File: src/rtl/updown_pkg.sv
// +----------------------------------------------------------------------------+
// | updown_pkg : mode encoding and parameter legality helper for the counter.   |
// | rev 1.0                                                                    |
// +----------------------------------------------------------------------------+
`default_nettype none

package updown_pkg;

  typedef enum logic [1:0] {
    UD_HOLD = 2'b00,
    UD_UP   = 2'b01,
    UD_DOWN = 2'b10,
    UD_LOAD = 2'b11
  } ud_mode_t;

  function automatic bit params_legal(
    input int unsigned     width,
    input longint unsigned min_val,
    input longint unsigned max_val,
    input longint unsigned step,
    input longint unsigned reset_val
  );
    longint unsigned lim;
    if (width < 2 || width > 32) return 1'b0;
    lim = (64'd1 << width) - 64'd1;
    return (min_val < max_val) && (max_val <= lim) &&
           (step >= 64'd1) && (step <= max_val - min_val) &&
           (reset_val >= min_val) && (reset_val <= max_val);
  endfunction

endpackage

`default_nettype wire

File: src/rtl/updown_counter_param.sv
// +----------------------------------------------------------------------------+
// | updown_counter_param : ranged up/down/load counter, wrap or saturate.       |
// | rev 1.0                                                                    |
// +----------------------------------------------------------------------------+
`default_nettype none

module updown_counter_param
  import updown_pkg::*;
#(
  parameter int             WIDTH     = 4,
  parameter logic [WIDTH-1:0] MIN_VAL   = '0,
  parameter logic [WIDTH-1:0] MAX_VAL   = '1,
  parameter logic [WIDTH-1:0] STEP      = WIDTH'(1),
  parameter bit             WRAP      = 1'b1,
  parameter logic [WIDTH-1:0] RESET_VAL = MIN_VAL
) (
  input  logic             clk,
  input  logic             reset,
  input  logic             en,
  input  logic             clr,
  input  logic [1:0]       up_down,
  input  logic [WIDTH-1:0] load_val,
  output logic [WIDTH-1:0] state,
  output logic             Y,
  output logic             ovf,
  output logic             unf,
  output logic             load_err
);

  if (!params_legal(WIDTH, 64'(MIN_VAL), 64'(MAX_VAL), 64'(STEP), 64'(RESET_VAL))) begin : g_param_check
    $error("updown_counter_param: illegal parameter combination");
  end

  localparam logic [WIDTH:0] MIN_E  = {1'b0, MIN_VAL};
  localparam logic [WIDTH:0] MAX_E  = {1'b0, MAX_VAL};
  localparam logic [WIDTH:0] STEP_E = {1'b0, STEP};
  localparam logic [WIDTH:0] ONE_E  = (WIDTH+1)'(1);

  logic [WIDTH-1:0] state_q, state_d;
  logic             ovf_q, ovf_d;
  logic             unf_q, unf_d;
  logic             load_err_q, load_err_d;

  ud_mode_t       w_mode;
  logic [WIDTH:0] w_st;
  logic [WIDTH:0] w_room_up;
  logic [WIDTH:0] w_room_dn;

  assign w_mode    = ud_mode_t'(up_down);
  assign w_st      = {1'b0, state_q};
  // Headroom to each bound; state is always in range so neither can go negative.
  assign w_room_up = MAX_E - w_st;
  assign w_room_dn = w_st - MIN_E;

  always_comb begin
    state_d    = state_q;
    ovf_d      = 1'b0;
    unf_d      = 1'b0;
    load_err_d = 1'b0;
    if (clr) begin
      state_d = RESET_VAL;
    end else if (en) begin
      case (w_mode)
        UD_HOLD: state_d = state_q;
        UD_UP: begin
          if (w_room_up >= STEP_E) begin
            state_d = WIDTH'(w_st + STEP_E);
          end else begin
            ovf_d   = 1'b1;
            state_d = WRAP ? WIDTH'(MIN_E + (STEP_E - w_room_up - ONE_E)) : MAX_VAL;
          end
        end
        UD_DOWN: begin
          if (w_room_dn >= STEP_E) begin
            state_d = WIDTH'(w_st - STEP_E);
          end else begin
            unf_d   = 1'b1;
            state_d = WRAP ? WIDTH'(MAX_E - (STEP_E - w_room_dn - ONE_E)) : MIN_VAL;
          end
        end
        UD_LOAD: begin
          if (load_val > MAX_VAL) begin
            state_d    = MAX_VAL;
            load_err_d = 1'b1;
          end else if (load_val < MIN_VAL) begin
            state_d    = MIN_VAL;
            load_err_d = 1'b1;
          end else begin
            state_d = load_val;
          end
        end
      endcase
    end
  end

  always_ff @(posedge clk or negedge reset) begin
    if (!reset) begin
      state_q    <= RESET_VAL;
      ovf_q      <= 1'b0;
      unf_q      <= 1'b0;
      load_err_q <= 1'b0;
    end else begin
      state_q    <= state_d;
      ovf_q      <= ovf_d;
      unf_q      <= unf_d;
      load_err_q <= load_err_d;
    end
  end

  assign state    = state_q;
  assign ovf      = ovf_q;
  assign unf      = unf_q;
  assign load_err = load_err_q;
  assign Y        = ((w_mode == UD_UP)   && (state_q == MAX_VAL)) ||
                    ((w_mode == UD_DOWN) && (state_q == MIN_VAL));

endmodule

`default_nettype wire

File: config.mk
export PLATFORM = ihp-sg13g2
export DESIGN_NAME = updown_counter_param
export DESIGN_NICKNAME = d
export VERILOG_FILES = /design/src/rtl/updown_pkg.sv /design/src/rtl/updown_counter_param.sv
export SDC_FILE = /design/constraint.sdc
export NUM_CORES = 1
export LEC_CHECK = 0
export BUFFER_PORTS_ARGS = -buffer_cell sg13g2_buf_2
export CORE_AREA = 20 20 83 86
export CTS_CLUSTER_DIAMETER = 30
export DETAILED_ROUTE_END_ITERATION = 7
export DIE_AREA = 0 0 103 106
export PLACE_DENSITY = 0.39
export SYNTH_ARGS = -nofsm -noshare
export SYNTH_HDL_FRONTEND = slang
export SYNTH_SLANG_ARGS = --single-unit
File: constraint.sdc
create_clock -name clk -period 1.1 [get_ports clk]
set_input_delay 0.165 -clock clk [delete_from_list [all_inputs] [get_ports clk]]
set_output_delay 0.165 -clock clk [all_outputs]
set_load 0.005 [all_outputs]
==> results of run 1 <==
==> repair_timing <==
| action | 4_1_cts | 5_1_grt |
|---|---|---|
| setup buffers | 0 | 0 |
| endpoints found under the setup margin | 0 | 1 |
| resized for setup | 0 | 2 |
==> flip-flops by register name, summed over array words and instances (netlist names) <==
signal  cells
state       4
ovf         1
unf         1
==> Yosys cell counts (all sizes together) <==
library cell	number	area, um2
and3	2	25.4
a221oi	1	14.5
or2	1	9.07
nand3	1	9.07
mux2	2	36.3
nand2b	4	36.3
nor2b	3	27.2
xnor2	1	14.5
dfrbpq	6	294
a21oi	5	45.4
nor4	1	21.8
nor3	3	34.5
nand4	3	32.7
a22oi	1	10.8
nor2	2	14.5
buf	4	85.3
nand2	7	50.8
o21ai	6	54.4
inv	5	27.2
and2	2	18.1
xor2	1	14.5
tielo	1	7.26
nand3b	1	12.7
==> worst min-delay path by stage <==
| stage | startpoint | endpoint | slack [ps] | cells after the start |
|---|---|---|---|---|
| after floorplan | clr | state[0]$_DFFE_PN0P_ | 220 | 1 |
| after global placement | clr | state[0]$_DFFE_PN0P_ | 290 | 2 |
| after detailed placement | clr | state[0]$_DFFE_PN0P_ | 290 | 2 |
| after CTS | clr | state[0]$_DFFE_PN0P_ | 140 | 2 |
| after global routing | clr | state[0]$_DFFE_PN0P_ | 140 | 2 |
| final | clr | state[0]$_DFFE_PN0P_ | 140 | 2 |
==> worst register-to-register path, delay by kind of cell, from the launching register on <==
kind | cells | stage delay, ps
DFF | 1 | 280
muxes | 1 | 160
and+or+nand+nor | 3 | 330
==> report_power, final <==
| part | total (mW) | switching [mW] | internal, mW |
|---|---|---|---|
| sequential | 0.328 | 0.0151 | 0.313 |
| clock | 0.0998 | 0.0462 | 0.0534 |
| combinational | 0.104 | 0.0509 | 0.0532 |
| total | 0.532 | 0.112 | 0.419 |
==> routing by layer <==
layer,up-vias,track usage,share of wire
Metal4,0,0,0.0076
Metal2,212,0.0644,0.43
Metal3,4,0.0497,0.56
Metal5,-,0,0
Metal1,257,-,-
==> metrics by stage <==
stage	worst slack (ps)	cells	util	power (mW)	hold slack, ps
6_report	87.3	83	0.271	0.532	137
4_1_cts	24.4	83	0.270	0.535	135
3_3_place_gp	158	80	0.263	0.436	285
5_1_grt	35.4	83	0.271	0.561	140
2_1_floorplan	255	63	-	0.404	218
3_5_place_dp	191	80	0.263	0.435	288
==> cell type report <==
cell class | count | area, um2 | area share
repair buffers | 21 | 181 | 0.177
clock buffers | 3 | 27.2 | 0.0266
multi-input cells | 47 | 483 | 0.472
inverters | 5 | 27.2 | 0.0266
tie cells | 1 | 7.26 | 0.00709
flip-flops and latches | 6 | 298 | 0.291
==> cell families after synthesis <==
family / after synthesis
xor gates and xnor gates: 2
buffers and inverters: 9
muxes: 2
AOI/OAI and AO/OA: 13
and+or+nand+nor: 30
other: 1
DFF: 6
==> results.sh, run 1 <==
export IMPL_cp_cell_sequence="nor3_2 -> and3_1 -> nand2b_1 -> buf_2"
export IMPL_powerDensity_nw_per_um2=519
export IMPL_ys_ff_latch=6
export IMPL_power_leakage_nw=172
export IMPL_dp_hpwl_um=1630
export IMPL_design_area_um2=1020
export IMPL_antennaDiodeCount=0
export IMPL_ant_nets=0
export IMPL_path_depth=4
export IMPL_first_pass_iters=4
export IMPL_final_nets=95
export IMPL_drv_fanout=0
export IMPL_arrival_ps=850
export IMPL_grt_pass1_wl_um=3300
export IMPL_critical_path_class="reg -> out"
export IMPL_grt_start_max_net_pins=9
export IMPL_muxShareOfSynthArea=0.0405
export IMPL_synthDistinctLibCells=27
export IMPL_core_um2=3770
export IMPL_wl_um=1980
export IMPL_syn_nets=73
export IMPL_post_route_drc_count=0
export IMPL_gp_congestion=0.494
export IMPL_setup_tns_ps=0
export IMPL_drive_gt1_frac=0.277
export IMPL_clock_latency_ps=140
export IMPL_synth_warnings=1
export IMPL_crit_family="simple AND/OR/NAND/NOR gates"
export IMPL_io_buffer_count=16
export IMPL_first_global_vias=550
export IMPL_holdBufCountCts=0
export IMPL_synth_compound_area_frac=0.140
export IMPL_ctsHtreeMaxLevel=1
export IMPL_finalHoldViolCount=0
export IMPL_num_vias=473
export IMPL_final_common_cell="buf_2"
export IMPL_first_iter_violations=13
export IMPL_rsz0062_at_grt="no"
export IMPL_avgViaCountPerCell=5.70
export IMPL_synth_simple_area_share=0.326
export IMPL_outcome="finished clean"
export IMPL_r2r_slack_ps=200
export IMPL_dpl_cell_area_um2=992
export IMPL_peakVddDrop_v=0.000945
export IMPL_cts_clk_slew_worst_paths_ps=40
export IMPL_crit_path_start_kind="flip-flop"
export IMPL_taps=0
export IMPL_crit_path_end_kind="output pin"
export IMPL_slew_headroom=0.933
export IMPL_final_cell_mix="buf_2, nand2_1, o21ai_1"
export IMPL_synth_area_um2=896
export IMPL_fillers=281
export IMPL_drv_slew=0
export IMPL_min_period_ps=1010
export IMPL_wl_per_cell_um=23.8
export IMPL_synthXorXnorAreaFrac=0.0324
export IMPL_root_buffer="buf_2"
export IMPL_fin_skew_ps=1.98
export IMPL_yosysSeqAreaShare=0.328
export IMPL_start_util=0.238
export IMPL_fmax_mhz=987
export IMPL_dieHeight_um=106
export IMPL_crit_buf_inv=1
export IMPL_clockBufferDepth=2
export IMPL_boundaryPins=18
export IMPL_numCtsBuffers=3
export IMPL_area_delta_synth_final_pct=14.2
export IMPL_cpPeakStageDelay_ps=250
export IMPL_grt_total_usage=0.0280
export IMPL_synthCells=63
export IMPL_hp_class="in -> reg"
export IMPL_max_cap_violations=0
export IMPL_min_period_over_period=0.921
export IMPL_worst_path_max_delay_cell="dfrbpq_1"
export IMPL_cts_tree="done"
export IMPL_r2r_start="state[0]$_DFFE_PN0P_"
export IMPL_avgSynthCellArea_um2=14.2
export IMPL_synth_comb_area_leader="simple AND/OR/NAND/NOR gates"
export IMPL_cts_sink_count=6
export IMPL_setup_viol=0
export IMPL_endpoint="Y"
export IMPL_fp_dieW_um=103
export IMPL_wl_metal2_um=849
export IMPL_wl_metal3_um=1110
export IMPL_dieArea_um2=10900
export IMPL_antenna_found_initial=0
export IMPL_crit_start="state[0]$_DFFE_PN0P_"
export IMPL_ff2ff_path_depth=4
export IMPL_tightest_slew_ps=169
export IMPL_regToRegEndpoint="state[3]$_DFFE_PN0P_"
export IMPL_wl_metal4_um=15
export IMPL_crit_required_ps=940
export IMPL_crit_fanout=7
export IMPL_rows=16
export IMPL_grt_overflow=0
Power figures use the tool's default switching activity.
==> inputs of run 2 (changes only) <==
CAP_MARGIN = 10   (was unset)
CELL_PAD_IN_SITES_DETAIL_PLACEMENT = 1   (was unset)
CELL_PAD_IN_SITES_GLOBAL_PLACEMENT = 1   (was unset)
PLACE_DENSITY = 0.49   (was 0.39)
==> run 2 against run 1 <==
Net effect:
- combinational power about the same
- largest power group unchanged
- die area unchanged
- clock-buffer cell count unchanged
- core utilization about the same
- critical path type unchanged
==> results.sh, run 2 (same netlist as run 1, synthesis figures left out) <==
export IMPL_num_vias=467
export IMPL_wl_metal2_um=943
export IMPL_fin_skew_ps=1.98
export IMPL_critical_path_class="reg -> out"
export IMPL_arrival_ps=840
export IMPL_cts_tree="done"
export IMPL_min_period_ps=1000
export IMPL_hp_class="in -> reg"
export IMPL_antenna_found_initial=0
export IMPL_start_util=0.238
export IMPL_dieArea_um2=10900
export IMPL_dieHeight_um=106
export IMPL_dp_slack_ps=166
export IMPL_first_pass_iters=2
export IMPL_fillers=292
export IMPL_final_nets=95
export IMPL_area_sequential_um2=296
export IMPL_cts_sink_count=6
export IMPL_avgViaCountPerCell=5.63
export IMPL_hold_worst_slack_ps=132
export IMPL_dpl_cell_area_um2=992
export IMPL_outcome="finished clean"
export IMPL_slew_headroom=0.938
export IMPL_largest_register_ff_count=4
export IMPL_root_buffer="buf_2"
export IMPL_wl_metal4_um=0
export IMPL_fmax_mhz=995
export IMPL_crit_required_ps=940
export IMPL_setup_tns_ps=0
export IMPL_clock_latency_ps=140
export IMPL_grt_total_usage=0.0277
export IMPL_finalHoldViolCount=0
export IMPL_clockBufferDepth=2
export IMPL_post_route_drc_count=0
export IMPL_placed_cells_incl_taps=80
export IMPL_crit_path_start_kind="flip-flop"
export IMPL_antennaDiodeCount=0
export IMPL_final_util=0.271
export IMPL_taps=0
export IMPL_crit_path_end_kind="output pin"
export IMPL_ctsHtreeMaxLevel=1
export IMPL_wl_per_cell_um=24.3
export IMPL_rsz0062_at_grt="no"
export IMPL_cts_setup_buffers=0
export IMPL_area_delta_synth_final_pct=14.0
export IMPL_grt_overflow=0
export IMPL_numCtsBuffers=3
export IMPL_grt_pass1_wl_um=3210
export IMPL_powerDensity_nw_per_um2=522
export IMPL_final_common_cell="buf_2"
export IMPL_crit_fanout=7
export IMPL_boundaryPins=18
export IMPL_core_um2=3770
export IMPL_power_leakage_nw=168
export IMPL_first_iter_violations=11
export IMPL_io_buffer_count=16
export IMPL_first_global_vias=539
export IMPL_finalWorstSetupSlack_ps=95.0
export IMPL_max_cap_violations=0
export IMPL_multi_input_area_um2=483
export IMPL_drv_fanout=0
export IMPL_cp_cell_sequence="nor3_2 -> and3_1 -> nand2b_1 -> buf_2"
export IMPL_setup_viol=0
export IMPL_wl_um=2010
export IMPL_tightest_slew_ps=155
export IMPL_min_period_over_period=0.914
export IMPL_wl_metal3_um=1070
export IMPL_design_area_um2=1020
export IMPL_worst_path_max_delay_cell="dfrbpq_1"
export IMPL_cts_clk_slew_worst_paths_ps=40
export IMPL_final_cell_mix="buf_2, nand2_1, o21ai_1"
export IMPL_grt_start_max_net_pins=9
export IMPL_cpPeakStageDelay_ps=250
export IMPL_fin_cells=83
export IMPL_peakVddDrop_v=0.00163
export IMPL_dp_hpwl_um=1700
export IMPL_drv_slew=0
export IMPL_drive_gt1_frac=0.265
export IMPL_fp_dieW_um=103
export IMPL_gp_congestion=0.506
export IMPL_power_uw=534
export IMPL_ant_nets=0
export IMPL_rows=16
==> run 2: cell count changes in the layout (fill, tap and decap cells not counted) <==
| cell | change |
|---|---|
| dfrbpq_1 | +1 |
| dfrbpq_2 | -1 |
==> run 2: power breakdown <==
group	switching, mW	internal (mW)
sequential	0.0148	0.312
combinational	0.0515	0.0532
clock	0.0490	0.0535
==> run 2: path summary, 6_finish.rpt <==
| check | startpoint | endpoint | slack [ps] | cells past startpoint |
|---|---|---|---|---|
| worst max-delay path | state[1]$_DFFE_PN0P_ | Y | 100 | 4 |
| worst min-delay path | clr | state[0]$_DFFE_PN0P_ | 130 | 2 |
| worst max register to register | state[1]$_DFFE_PN0P_ | state[3]$_DFFE_PN0P_ | 190 | 4 |
| worst min register to register | state[2]$_DFFE_PN0P_ | state[2]$_DFFE_PN0P_ | 360 | 2 |
| max in group asynchronous | reset | state[2]$_DFFE_PN0P_ | 830 | 1 |
| min in group asynchronous | reset | state[0]$_DFFE_PN0P_ | 250 | 1 |
==> run 2: metal layers <==
metal | global-route usage | vias to the layer above | part of all wire
Metal1 | - | 258 | -
Metal2 | 0.0625 | 209 | 0.47
Metal3 | 0.0500 | 0 | 0.53
Metal4 | 0 | 0 | 0
Metal5 | 0 | - | 0
==> run 2: worst max-delay path: cells and delay by family (launching register included) <==
kind / cells / cell delay (ps)
buffers and inverters: 1 / 80
flip-flops: 1 / 250
AND/OR/NAND/NOR: 3 / 370
==> run 2: cell type report <==
cell class              count  share of cell area
inverters                   5              0.0266
flip-flops and latches      6               0.290
clock buffers               3              0.0266
tie cells                   1             0.00710
multi-input cells          47               0.472
repair buffers             21               0.178
==> run 2: repair_timing <==
action | CTS | global route
resized for setup | 0 | 1
hold buffers | 0 | 0
setup endpoints to repair | 0 | 1
==> inputs of run 3 (changes only) <==
ABC_AREA = 1   (was unset)
CTS_BUF_LIST = sg13g2_buf_8 sg13g2_buf_16   (was unset)
PLACE_DENSITY = 0.47   (was 0.49)
==> run 3 against run 2 <==
Net effect:
- core utilization decreased by 0.67 points
- total power increased by 26%
- die area unchanged
- via count decreased by 6.9%
- hold slack improved by 120 ps
- synthesized area decreased by 14%
- fmax increased by 3.4%
- clock skew decreased by 1.8 ps
- clock power increased to 2.5 times the previous value
- sequential share of layout area increased by 0.92 points
- critical endpoint unchanged
- largest power group unchanged
==> results.sh, run 3 <==
export IMPL_ant_nets=0
export IMPL_cts_tree="done"
export IMPL_first_global_vias=466
export IMPL_start_util=0.204
export IMPL_post_route_drc_count=0
export IMPL_ctsHtreeMaxLevel=1
export IMPL_design_area_um2=996
export IMPL_peakVddDrop_v=0.00520
export IMPL_drv_fanout=0
export IMPL_fmax_mhz=1030
export IMPL_clock_latency_ps=120
export IMPL_hold_worst_slack_ps=247
export IMPL_dp_hpwl_um=1670
export IMPL_yosysSeqAreaShare=0.382
export IMPL_rows=16
export IMPL_fin_skew_ps=0.133
export IMPL_holdBufCountCts=0
export IMPL_root_buffer="buf_8"
export IMPL_dieHeight_um=106
export IMPL_avgViaCountPerCell=4.94
export IMPL_final_nets=100
export IMPL_ys_flop_type="dfrbpq_1"
export IMPL_first_iter_violations=15
export IMPL_drive_gt1_frac=0.239
export IMPL_grt_pass1_wl_um=3080
export IMPL_boundaryPins=18
export IMPL_grt_start_max_net_pins=8
export IMPL_rsz0062_at_grt="no"
export IMPL_synthTopCellsByCount="nand2_1, inv_1, nand3_1"
export IMPL_wl_um=1940
export IMPL_slew_headroom=0.921
export IMPL_avgSynthCellArea_um2=11.3
export IMPL_outcome="finished clean"
export IMPL_hp_class="in -> reg"
export IMPL_min_period_ps=972
export IMPL_power_leakage_nw=166
export IMPL_synth_area_um2=769
export IMPL_grt_total_usage=0.0273
export IMPL_synthCells=68
export IMPL_synth_top_area_frac=0.382
export IMPL_crit_path_start_kind="flip-flop"
export IMPL_arrival_ps=810
export IMPL_fillers=312
export IMPL_grt_overflow=0
export IMPL_numCtsBuffers=3
export IMPL_wl_per_cell_um=22.0
export IMPL_setup_tns_ps=0
export IMPL_syn_nets=78
export IMPL_max_cap_violations=0
export IMPL_drv_slew=0
export IMPL_fp_dieW_um=103
export IMPL_gp_congestion=0.511
export IMPL_antennaDiodeCount=0
export IMPL_cts_clk_slew_worst_paths_ps=20
export IMPL_tightest_slew_ps=198
export IMPL_area_delta_synth_final_pct=29.5
export IMPL_finalHoldViolCount=0
export IMPL_final_common_cell="nand2_1"
export IMPL_crit_required_ps=940
export IMPL_synthDistinctLibCells=13
export IMPL_io_buffer_count=16
export IMPL_core_um2=3770
export IMPL_dpl_cell_area_um2=907
export IMPL_crit_fanout=6
export IMPL_powerDensity_nw_per_um2=673
export IMPL_ys_ff_latch=6
export IMPL_crit_path_end_kind="output pin"
export IMPL_antenna_found_initial=0
export IMPL_synth_area_leaders="dfrbpq_1, nand2_1, nand3_1"
export IMPL_taps=0
export IMPL_clockBufferDepth=2
export IMPL_cts_sink_count=6
export IMPL_yosysMostFrequentCell="nand2_1"
export IMPL_synth_warnings=1
export IMPL_final_cell_mix="nand2_1, buf_2, inv_1"
export IMPL_setup_viol=0
export IMPL_synth_area_leader_cell="dfrbpq_1"
export IMPL_num_vias=435
export IMPL_first_pass_iters=2
export IMPL_min_period_over_period=0.883
export IMPL_dieArea_um2=10900
export IMPL_largest_register_ff_count=4
export IMPL_critical_path_class="reg -> out"
run 3: cell types whose count changed after synthesis, moves of 2 or more:
| cell | change |
|---|---|
| a21oi_1 | -3 |
| nand2_1 | +17 |
| mux2_1 | -2 |
| nand4_1 | -3 |
| o21ai_1 | -3 |
| nand3_1 | +7 |
| and2_1 | -2 |
| inv_1 | +5 |
| nor2_1 | +3 |
| and3_1 | -2 |
run 3: repair_timing:
action / CTS / global route
hold endpoints to repair: 0 / 0
setup buffers: 0 / 2
setup endpoints to repair: 0 / 1
gates resized for setup: 0 / 2
run 3: area by class of cell:
| type | count | area (um2) | area share |
|---|---|---|---|
| Multi-Input combinational cell | 50 | 406 | 0.408 |
| Sequential cell | 6 | 298 | 0.299 |
| Timing Repair Buffer | 18 | 160 | 0.160 |
| Clock buffer | 3 | 70.8 | 0.0710 |
| Inverter | 10 | 54.4 | 0.0546 |
| Tie cell | 1 | 7.26 | 0.00729 |
run 3: metal layers:
layer / up-vias / global-route usage / wire length [um]
Metal1: 254 / - / -
Metal2: 181 / 0.0671 / 1040
Metal3: 0 / 0.0451 / 903
Metal4: 0 / 0 / 0
Metal5: - / 0 / 0
run 3: worst paths after layout:
| check | endpoint | start | slack (ps) | depth (start not counted) |
|---|---|---|---|---|
| hold / removal | unf$_DFF_PN0_ | en | 250 | 3 |
| hold reg to reg | state[2]$_DFFE_PN0P_ | state[2]$_DFFE_PN0P_ | 330 | 2 |
| min in group asynchronous | state[2]$_DFFE_PN0P_ | reset | 270 | 1 |
| setup / recovery | Y | state[1]$_DFFE_PN0P_ | 130 | 5 |
| setup reg to reg | state[3]$_DFFE_PN0P_ | state[1]$_DFFE_PN0P_ | 260 | 7 |
| max in group asynchronous | ovf$_DFF_PN0_ | reset | 810 | 1 |
run 3: kinds of logic after synthesis:
family,share of synthesized area
simple gates,0.450
xor+xnor,0.0189
buf+inv,0.0802
flops,0.382
compound gates,0.0590
other cells,0.00943
run 3: stage by stage:
step	std cells	utilization	power (mW)	worst slack (ps)
2_1_floorplan	68	-	0.369	372
3_3_place_gp	83	0.240	0.411	177
3_5_place_dp	83	0.240	0.412	161
4_1_cts	86	0.259	0.674	28.0
5_1_grt	88	0.264	0.698	25.9
6_report	88	0.264	0.670	128
run 3: critical path, cell delays in order, from the launching register on:
cell and delay (ps):
dfrbpq_1 230, nand3_1 130, inv_1 70, nand3_1 120, nand2_1 60, buf_2 80
run 3: report_power, final:
| group | internal, mW | total (mW) | switching [mW] |
|---|---|---|---|
| combinational | 0.0371 | 0.0852 | 0.0481 |
| clock | 0.200 | 0.260 | 0.0607 |
| sequential | 0.313 | 0.324 | 0.0112 |
| total | 0.550 | 0.670 | 0.120 |
